`config.mk`:
```
export PLATFORM = ihp-sg13g2
export DESIGN_NAME = operand_fetch_stage
export DESIGN_NICKNAME = d
export VERILOG_FILES = /design/src/rtl/operand_fetch_stage.sv
export SDC_FILE = /design/constraint.sdc
export NUM_CORES = 1
export LEC_CHECK = 0
export BUFFER_PORTS_ARGS = -buffer_cell sg13g2_buf_1
export CAP_MARGIN = 20
export CORE_MARGIN = 30
export CORE_UTILIZATION = 35
export DETAILED_ROUTE_END_ITERATION = 6
export PLACE_DENSITY = 0.48
export SLEW_MARGIN = 20
export SYNTH_ARGS = -nofsm -noshare
export SYNTH_HDL_FRONTEND = slang
export SYNTH_SLANG_ARGS = --single-unit
```
`constraint.sdc`:
```
create_clock -name clk -period 1.6 [get_ports clk]
set_input_delay 0.08 -clock clk [delete_from_list [all_inputs] [get_ports clk]]
set_output_delay 0.08 -clock clk [all_outputs]
set_load 0.005 [all_outputs]
```
`src/rtl/operand_fetch_stage.sv`:
```
// Decode/operand-fetch stage: register-file read with writeback bypass,
// prefixed or sign-extended immediates, registered outputs with stall and flush.
module operand_fetch_stage #(
    parameter int WIDTH  = 16,
    parameter int NREGS  = 16,
    parameter int PC_REG = 15,
    parameter int BYPASS = 1
) (
    input  logic             clk,
    input  logic             reset,
    input  logic             in_valid,
    output logic             in_ready,
    input  logic [15:0]      in_ir,
    input  logic [WIDTH-1:0] in_pc,
    input  logic             flush,
    input  logic             wb_en,
    input  logic [3:0]       wb_addr,
    input  logic [WIDTH-1:0] wb_data,
    output logic             out_valid,
    input  logic             out_ready,
    output logic [4:0]       out_opcode,
    output logic [1:0]       out_cc,
    output logic [3:0]       out_dest,
    output logic [WIDTH-1:0] out_rd_val,
    output logic [WIDTH-1:0] out_op2_val,
    output logic [WIDTH-1:0] out_pc,
    output logic             out_pre_used
);
    localparam int         PRE_W   = WIDTH - 4;
    localparam logic [4:0] NREGS_L = 5'(NREGS);
    localparam logic [3:0] PC_ADDR = 4'(PC_REG);

    // Handshake: a transfer happens on an edge where valid && ready; a producer
    // holds its payload stable while valid && !ready.

    logic [WIDTH-1:0] regs_q [16];
    logic [WIDTH-1:0] regs_d [16];
    logic [PRE_W-1:0] pre_q, pre_d, pre_src;
    logic             pre_valid_q, pre_valid_d;
    logic             out_valid_q, out_valid_d;
    logic [4:0]       opcode_q, opcode_d;
    logic [1:0]       cc_q, cc_d;
    logic [3:0]       dest_q, dest_d;
    logic [WIDTH-1:0] rd_q, rd_d, op2_q, op2_d, pc_q, pc_d;
    logic             pre_used_q, pre_used_d;
    logic             accept, is_pre, wb_ok;

    function automatic logic [WIDTH-1:0] read_reg(input logic [3:0] a);
        if (a == PC_ADDR)
            return in_pc;
        if ({1'b0, a} >= NREGS_L)
            return '0;
        if (BYPASS != 0 && wb_en && wb_addr == a)
            return wb_data;
        return regs_q[a];
    endfunction

    assign wb_ok = wb_en && ({1'b0, wb_addr} < NREGS_L) && (wb_addr != PC_ADDR);

    always_comb begin
        regs_d = regs_q;
        if (wb_ok)
            regs_d[wb_addr] = wb_data;
    end

    always_comb begin
        in_ready    = !out_valid_q || out_ready;
        accept      = in_valid && in_ready;
        is_pre      = (in_ir[15:14] == 2'b11);
        pre_src     = pre_valid_q ? pre_q : '0;
        pre_d       = pre_q;
        pre_valid_d = pre_valid_q;
        out_valid_d = out_valid_q;
        opcode_d    = opcode_q;
        cc_d        = cc_q;
        dest_d      = dest_q;
        rd_d        = rd_q;
        op2_d       = op2_q;
        pc_d        = pc_q;
        pre_used_d  = pre_used_q;
        // Flush wins over a simultaneous accept, which is silently dropped.
        if (flush) begin
            out_valid_d = 1'b0;
            pre_valid_d = 1'b0;
        end else if (accept && is_pre) begin
            pre_d       = PRE_W'({pre_src, in_ir[11:0]});
            pre_valid_d = 1'b1;
            out_valid_d = 1'b0;
        end else if (accept) begin
            out_valid_d = 1'b1;
            opcode_d    = in_ir[15:11];
            cc_d        = in_ir[10:9];
            dest_d      = in_ir[7:4];
            pc_d        = in_pc;
            rd_d        = read_reg(in_ir[7:4]);
            pre_used_d  = 1'b0;
            if (!in_ir[8]) begin
                op2_d = read_reg(in_ir[3:0]);
            end else if (pre_valid_q) begin
                op2_d       = {pre_q, in_ir[3:0]};
                pre_used_d  = 1'b1;
                pre_valid_d = 1'b0;
            end else begin
                op2_d = {{(WIDTH-4){in_ir[3]}}, in_ir[3:0]};
            end
        end else if (in_ready) begin
            out_valid_d = 1'b0;
        end
    end

    always_ff @(posedge clk or negedge reset) begin
        if (!reset) begin
            for (int i = 0; i < 16; i++)
                regs_q[i] <= '0;
            pre_q       <= '0;
            pre_valid_q <= 1'b0;
            out_valid_q <= 1'b0;
            opcode_q    <= '0;
            cc_q        <= '0;
            dest_q      <= '0;
            rd_q        <= '0;
            op2_q       <= '0;
            pc_q        <= '0;
            pre_used_q  <= 1'b0;
        end else begin
            regs_q      <= regs_d;
            pre_q       <= pre_d;
            pre_valid_q <= pre_valid_d;
            out_valid_q <= out_valid_d;
            opcode_q    <= opcode_d;
            cc_q        <= cc_d;
            dest_q      <= dest_d;
            rd_q        <= rd_d;
            op2_q       <= op2_d;
            pc_q        <= pc_d;
            pre_used_q  <= pre_used_d;
        end
    end

    assign out_valid    = out_valid_q;
    assign out_opcode   = opcode_q;
    assign out_cc       = cc_q;
    assign out_dest     = dest_q;
    assign out_rd_val   = rd_q;
    assign out_op2_val  = op2_q;
    assign out_pc       = pc_q;
    assign out_pre_used = pre_used_q;
endmodule

```
==> flow_summary.rst, run 1 <==
.. list-table::
   :header-rows: 1

   * - Metric
     - Value
   * - CTS sink cnt
     - around 310
   * - Commonest non-fill, non-tap cells in the layout
     - sg13g2_buf_1, sg13g2_dfrbpq_1, sg13g2_mux2_1
   * - Post-CTS Setup Inserts
     - 0
   * - Routed Wire Length
     - approximately 83 mm
   * - Total nets after synthesis
     - 1455
   * - Design Area, Final
     - 35800 sq um
   * - Min-delay worst type
     - input port to register
   * - Metal2 Use GR
     - 0.190
   * - Post-synth cell types
     - 38
   * - Count of final hold-check violations
     - 0
   * - Critical path capture point type
     - register
   * - # setup viols final
     - 0
   * - Total die area
     - 131000 sq um
   * - Number of warnings printed during yosys synthesis
     - 1
   * - DRC marker count from the first detailed-route iteration
     - 700
   * - Max-fanout violation count
     - 0
   * - Metal3 usage in global routing
     - 0.138
   * - Horizontal die dimension
     - 362 um
   * - Number of vias in the routed layout
     - 12600
   * - Proportion of netlist area held by the largest area contributor
     - 0.483
   * - Relative slew margins
     - 0.831
   * - Maximum number of buffers from clock root to sink
     - 3
   * - Time the worst path needs with I/O delays and setup
     - around 1400 ps
   * - Area growth from synthesis to layout
     - 12.4%
   * - Starting utilization of the core area
     - 0.354
   * - Final Cycle Share
     - 0.882
   * - Worst hold path cell count
     - 2
   * - Syn avg cell area
     - 22.8 sq um
   * - Static Leakage
     - 3640 nW
   * - Number of placement rows
     - 79
   * - Sequential-to-total area share from yosys stat
     - 0.483
   * - Number of gates resized after CTS
     - 0
   * - Post-synthesis cell type with the largest combined area
     - sg13g2_dfrbpq_1
   * - Run status
     - complete, no violations
   * - Core Box Area
     - 89900 sq um
   * - Crit path setup slack, layout
     - 189 ps
   * - Post-placement setup slack
     - -101 ps
   * - GRT Metal4 Usage
     - 0.00131
   * - Clk_skew
     - around 9.1 ps
   * - Peak supply drop
     - 6.21 mV
   * - Biggest area contributors in the synthesized netlist
     - sg13g2_dfrbpq_1, sg13g2_mux2_1, sg13g2_mux4_1
   * - Slew at the pin closest to its max-slew limit
     - about 420 ps
   * - F_max
     - 709 MHz
   * - Root buffer selected by CTS
     - sg13g2_buf_16
   * - Most crowded layer after global routing
     - Metal2
   * - Drt first pass iters
     - 5
   * - GP Congestion
     - roughly 0.54
   * - Placement-stage cell area
     - 33300 sq um
   * - Tapcell count
     - 0
   * - Detailed placer's ending HPWL
     - approximately 65 mm
   * - Worst Path Class, Setup
     - register to register
   * - Overall overflow remaining after global route
     - 0
   * - Mapped Cells
     - 1397
   * - Startpoint types
     - register
   * - Vias per Instance
     - approximately 7.3
   * - Nets@finish
     - ~1800
   * - Max Transition Viols Final
     - 0
   * - Data arrival time at the worst-slack endpoint
     - 1550 ps
   * - Sum of Metal4 wire segment lengths after detailed routing
     - approximately 1.7 mm
   * - Worst hold-check slack
     - 48.3 ps
   * - Clock Latency Late Sink
     - approximately 280 ps
   * - Netlist area before placement
     - between 30000 and 40000 sq um
   * - Most frequent standard cell in the layout excluding fill and tap cells
     - sg13g2_buf_1
   * - Required time worst endpoint
     - 1730 ps
   * - Routed length on Metal2
     - 41.9 mm
   * - RSZ-0062 raised after global routing
     - false
   * - Filler Cell Count
     - 5314
   * - Wire length of the first global-routing pass
     - 117 mm
   * - Antenna diode count
     - 0
   * - Via count of the first global-routing pass
     - 13500
   * - Count of unresolved DRC violations after routing
     - 0
   * - Routed len/inst
     - between 40 and 50 um
   * - Top-level port count
     - 120
   * - Max Cap Viol
     - 0
   * - Die height
     - roughly 360 um
   * - TritonCTS clock tree
     - done
   * - Worst Reg-to-Reg Cells
     - 5
   * - Pwr/cell area
     - about 670 nW/um^2
   * - Maximum number of pins on one net before global-route repair
     - 9
   * - Synthesized flop and latch total
     - 314
   * - Number of buffers created by CTS
     - 49
   * - Clock transition at path regs
     - 30 ps
   * - Port Buffers
     - 119
   * - Metal3 WL post-DR
     - 39.5 mm
   * - Overall routing resource usage
     - 0.0810
   * - Number of antenna violations at the first check in global routing
     - 0
   * - Post-route ant nets
     - 0
   * - Fraction of final layout cells sized beyond drive strength 1
     - 0.106
   * - Max H-tree Level
     - 3
   * - Critical-path maximum fanout
     - 6
-- kinds of logic (layout without fill, tap and decap cells) --
kind of cell,after synthesis,count (layout),share of synthesized area
AO/OA/AOI/OAI,209,209,0.0718
AND/OR/NAND/NOR,267,267,0.0745
buffers and inverters,202,521,0.0835
XOR/XNOR,8,8,0.00365
multiplexers,397,397,0.283
flip-flops,314,314,0.483
-- path summary, 6_finish.rpt --
path	endpoint	startpoint	slack, ps
max	out_op2_val[13]	pre_valid_q	190
min	out_pc[13]	in_pc[13]	50
max reg2reg	out_op2_val[13]	pre_valid_q	190
min reg2reg	out_pc[3]	out_pc[3]	280
max in group asynchronous	out_pc[6]	reset	820
min in group asynchronous	regs_q[241]	reset	200
-- per-layer routing --
metal / vias up / part of all wire
Metal1: 6126 / -
Metal2: 6207 / 0.50
Metal3: 239 / 0.48
Metal4: 6 / 0.021
Metal5: - / 0.00043
-- flip-flops by register name, indices dropped and copies added (netlist names) --
signal        flops
out_pc           16
out_valid         1
out_op2_val      16
out_dest          4
out_rd_val       16
pre_valid_q       1
out_pre_used      1
regs_q          240
out_opcode        5
pre_q            12
out_cc            2
-- report_power, final --
part           switching (W)  internal (W)
Clock                0.00245       0.00455
Sequential          0.000848        0.0128
Combinational        0.00146       0.00196
Total                0.00475        0.0194
-- repair_timing --
action | 4_1_cts | 5_1_grt
setup endpoints to repair | 0 | 0
hold buffers | 10 | 0
hold endpoints to repair | 13 | 0
-- worst max-delay path: stages (launching register included) --
cell and delay, ps:
sg13g2_dfrbpq_1 240, sg13g2_nand3b_1 150, sg13g2_nand4_1 400, sg13g2_a221oi_1 260, sg13g2_nor2b_1 160, sg13g2_a221oi_1 70
-- layout make-up --
| cell class | count | area [sq um] | share of cell area |
|---|---|---|---|
| multi-input combinational | 881 | 13800 | 0.386 |
| sequential | 314 | 15400 | 0.430 |
| clock buffer | 50 | 2270 | 0.0634 |
| timing repair buffer | 439 | 4150 | 0.116 |
| inverter | 32 | 187 | 0.00522 |
-- synthesized netlist by cell type, drive strengths merged --
| cell | number |
|---|---|
| a22oi | 34 |
| or2 | 11 |
| nand2 | 64 |
| nor2b | 19 |
| nand3 | 14 |
| nor3 | 21 |
| mux4 | 91 |
| nor4 | 5 |
| o21ai | 74 |
| and3 | 3 |
| nor2 | 62 |
| a21o | 8 |
| or3 | 10 |
| xnor2 | 8 |
| nand4 | 9 |
| buf | 170 |
| nand3b | 5 |
| mux2 | 306 |
| inv | 32 |
| and4 | 2 |
| a21oi | 38 |
| dfrbpq | 314 |
| nand2b | 29 |
| a221oi | 55 |
| and2 | 13 |
-- per-stage QoR --
step / cells / util / total power, W / setup TNS (ps)
after CTS: 1716 / 0.398 / 0.0242 / 0
final: 1716 / 0.398 / 0.0241 / 0
after floorplan: 1397 / - / 0.0159 / 0
after global placement: 1656 / 0.371 / 0.0172 / -151
after detailed placement: 1656 / 0.371 / 0.0172 / -237
after global routing: 1716 / 0.398 / 0.0249 / 0
Power figures use the tool's default switching activity.
==> run 2: changes to the inputs <==
--- a/config.mk
+++ b/config.mk
@@ -7,10 +7,13 @@
 export LEC_CHECK = 0
 export BUFFER_PORTS_ARGS = -buffer_cell sg13g2_buf_1
 export CAP_MARGIN = 20
+export CELL_PAD_IN_SITES_DETAIL_PLACEMENT = 2
+export CELL_PAD_IN_SITES_GLOBAL_PLACEMENT = 2
 export CORE_MARGIN = 30
 export CORE_UTILIZATION = 35
 export DETAILED_ROUTE_END_ITERATION = 6
-export PLACE_DENSITY = 0.48
+export MAX_ROUTING_LAYER = Metal4
+export PLACE_DENSITY = 0.62
 export SLEW_MARGIN = 20
 export SYNTH_ARGS = -nofsm -noshare
 export SYNTH_HDL_FRONTEND = slang
==> run 2 against run 1 <==
Effect of this change: critical path depth rose by 3; clock skew fell by 1.3 ps; register-to-register slack improved by 80 ps; power rose by 0.41%; non-clock buffer count fell by 13; critical path type is now input port to register.
==> flow_summary.rst, run 2 (synthesized netlist as in run 1, its figures left out) <==
.. list-table::
   :header-rows: 1

   * - Metric
     - Value
   * - GP Congestion
     - 0.660 (was 0.542)
   * - Pwr/cell area
     - 682 nW/um^2 (was 674 nW/um^2)
   * - Number of placement rows
     - 79 (unchanged)
   * - Max Cap Viol
     - 0 (unchanged)
   * - Post-route ant nets
     - 0 (unchanged)
   * - Nets@finish
     - 1762 (was 1775)
   * - Worst Reg-to-Reg Cells
     - 6 (was 5)
   * - Worst path buffer plus inverter count
     - 3 (was 0)
   * - Clk_skew
     - 7.79 ps (was 9.09 ps)
   * - Static Leakage
     - 3620 nW (was 3640 nW)
   * - Relative slew margins
     - 0.821 (was 0.831)
   * - Post-CTS Setup Inserts
     - 0 (unchanged)
   * - CP Cell Sequence
     - dlygate4sd3_1, buf_1, nor2b_2, nand3_1, buf_2, and2_1, nor4_1, a221oi_1 (was nand3b_1, nand4_1, a221oi_1, nor2b_1, a221oi_1)
   * - Clock Latency Late Sink
     - 280 ps (about the same)
   * - Number of vias in the routed layout
     - 12700 (was 12600)
   * - Root buffer selected by CTS
     - sg13g2_buf_16 (unchanged)
   * - Max H-tree Level
     - 3 (unchanged)
   * - Commonest non-fill, non-tap cells in the layout
     - sg13g2_dfrbpq_1, sg13g2_mux2_1, sg13g2_buf_1 (was sg13g2_buf_1, sg13g2_dfrbpq_1, sg13g2_mux2_1)
   * - Filler Cell Count
     - 5592 (was 5314)
   * - Worst Path Class, Setup
     - input port to register (was register to register)
   * - Reg with most FFs
     - regs_q (unchanged)
   * - Horizontal die dimension
     - 362 um (unchanged)
   * - Fraction of final layout cells sized beyond drive strength 1
     - 0.112 (was 0.106)
   * - Drt first pass iters
     - 4 (was 5)
   * - Worst reg-to-reg setup slack
     - 270 ps (was 190 ps)
   * - Core Box Area
     - 89900 sq um (unchanged)
   * - Max-fanout violation count
     - 0 (unchanged)
   * - Top-level port count
     - 120 (unchanged)
   * - Hold-fix buffers at CTS
     - 15 (was 10)
   * - Min-delay worst type
     - input port to register (unchanged)
   * - Critical path capture point type
     - register (unchanged)
   * - Overall overflow remaining after global route
     - 0 (unchanged)
   * - # setup viols final
     - 0 (unchanged)
   * - Number of buffers created by CTS
     - 49 (unchanged)
   * - CP endpoint
     - out_op2_val[2] (was out_op2_val[13])
   * - Vias per Instance
     - 7.44 (was 7.33)
   * - Max Transition Viols Final
     - 0 (unchanged)
   * - Starting utilization of the core area
     - 0.354 (unchanged)
   * - Area growth from synthesis to layout
     - 11.5% (was 12.4%)
   * - Total die area
     - 131000 sq um (unchanged)
   * - Number of antenna violations at the first check in global routing
     - 0 (unchanged)
   * - Number of stages on the worst setup path
     - 8 (was 5)
   * - Routed len/inst
     - 51.2 um (was 48.5 um)
   * - Slew at the pin closest to its max-slew limit
     - 449 ps (was 425 ps)
   * - Final Cycle Share
     - 0.891 (was 0.882)
   * - Run status
     - complete, no violations (unchanged)
   * - Overall routing resource usage
     - 0.118 (was 0.0810)
   * - Max reg flops
     - 240 (unchanged)
   * - Via count of the first global-routing pass
     - 14200 (was 13500)
   * - Startpoint types
     - input port (was register)
   * - Cell with the largest stage delay on the worst path
     - sg13g2_dlygate4sd3_1 (was sg13g2_nand4_1)
   * - TritonCTS clock tree
     - done (unchanged)
   * - RSZ-0062 raised after global routing
     - false (unchanged)
   * - Maximum number of buffers from clock root to sink
     - 3 (unchanged)
   * - Worst R2R End
     - out_op2_val[5] (was out_op2_val[13])
   * - Worst hold-check slack
     - 46.6 ps (was 48.3 ps)
   * - Detailed placer's ending HPWL
     - 69.0 mm (was 65.5 mm)
   * - Time the worst path needs with I/O delays and setup
     - 1430 ps (was 1410 ps)
   * - Wire length of the first global-routing pass
     - 125 mm (was 117 mm)
   * - Port Buffers
     - 119 (unchanged)
   * - Number of gates resized after CTS
     - 0 (unchanged)
   * - Peak supply drop
     - 21.3 mV (was 6.21 mV)
   * - Data arrival time at the worst-slack endpoint
     - 1570 ps (was 1550 ps)
   * - DRC marker count from the first detailed-route iteration
     - 517 (was 700)
   * - Crit Reg-Reg Startpoint
     - pre_valid_q (unchanged)
   * - Required time worst endpoint
     - 1740 ps (was 1730 ps)
   * - CTS sink cnt
     - 314 (unchanged)
   * - Setup TNS after final layout
     - 0 ps (unchanged)
   * - Origin of the worst setup path
     - flush (was pre_valid_q)
   * - Die height
     - 362 um (unchanged)
   * - Tapcell count
     - 0 (unchanged)
   * - Cell type group with the largest total delay on the critical path
     - simple AND/OR/NAND/NOR gates (unchanged)
   * - Count of unresolved DRC violations after routing
     - 0 (unchanged)
   * - Antenna diode count
     - 0 (unchanged)
   * - Maximum number of pins on one net before global-route repair
     - 9 (unchanged)
   * - Critical-path maximum fanout
     - 8 (was 6)
   * - Largest stage delay, worst path
     - 370 ps (was 400 ps)
   * - Count of final hold-check violations
     - 0 (unchanged)
   * - Most frequent standard cell in the layout excluding fill and tap cells
     - sg13g2_dfrbpq_1 (was sg13g2_buf_1)
   * - Routed Wire Length
     - 87.2 mm (was 83.2 mm)
   * - F_max
     - 701 MHz (was 709 MHz)
   * - Clock transition at path regs
     - 30 ps (about the same)
-- run 2: cell count changes in the layout (fill, tap and decap cells not counted), sizes merged --
cell	change
buf	-18
dlygate4sd3	+5
-- run 2: worst min path at each step --
stage | depth (start not counted) | to | from
floorplan | 1 | out_valid | flush
global placement | 2 | out_pc[10] | out_pc[10]
detailed placement | 2 | out_pc[8] | out_pc[8]
CTS | 2 | out_pc[11] | in_pc[11]
global route | 2 | out_pc[11] | in_pc[11]
finish | 2 | out_pc[11] | in_pc[11]
-- run 2: power breakdown --
part / switching [W] / internal (W) / total, W
registers: 0.000870 / 0.0128 / 0.0137
clock network: 0.00247 / 0.00455 / 0.00703
logic: 0.00152 / 0.00195 / 0.00347
-- run 2: through the flow --
stage                     power, W  setup slack [ps]  cells  instance area (sq um)  utilization
after floorplan             0.0159               547   1397                  31800            -
after global placement      0.0171               104   1638                  33000        0.367
after detailed placement    0.0172              89.8   1638                  33000        0.367
after CTS                   0.0243               237   1703                  35500        0.395
after global routing        0.0250              88.8   1703                  35500        0.395
final                       0.0242               174   1703                  35500        0.395
-- run 2: layer usage --
metal,up-vias,global-route usage,wire (um)
Metal5,-,-,0
Metal3,99,0.145,41300
Metal1,6107,-,-
Metal2,6459,0.198,44200
Metal4,0,0.00316,1690
-- run 2: layout make-up --
type                       count  area (sq um)  share of cell area
sequential                   314         15400               0.433
clock buffer                  50          2270              0.0639
multi-input combinational    881         13800               0.388
timing repair buffer         426          3880               0.109
inverter                      32           187             0.00526
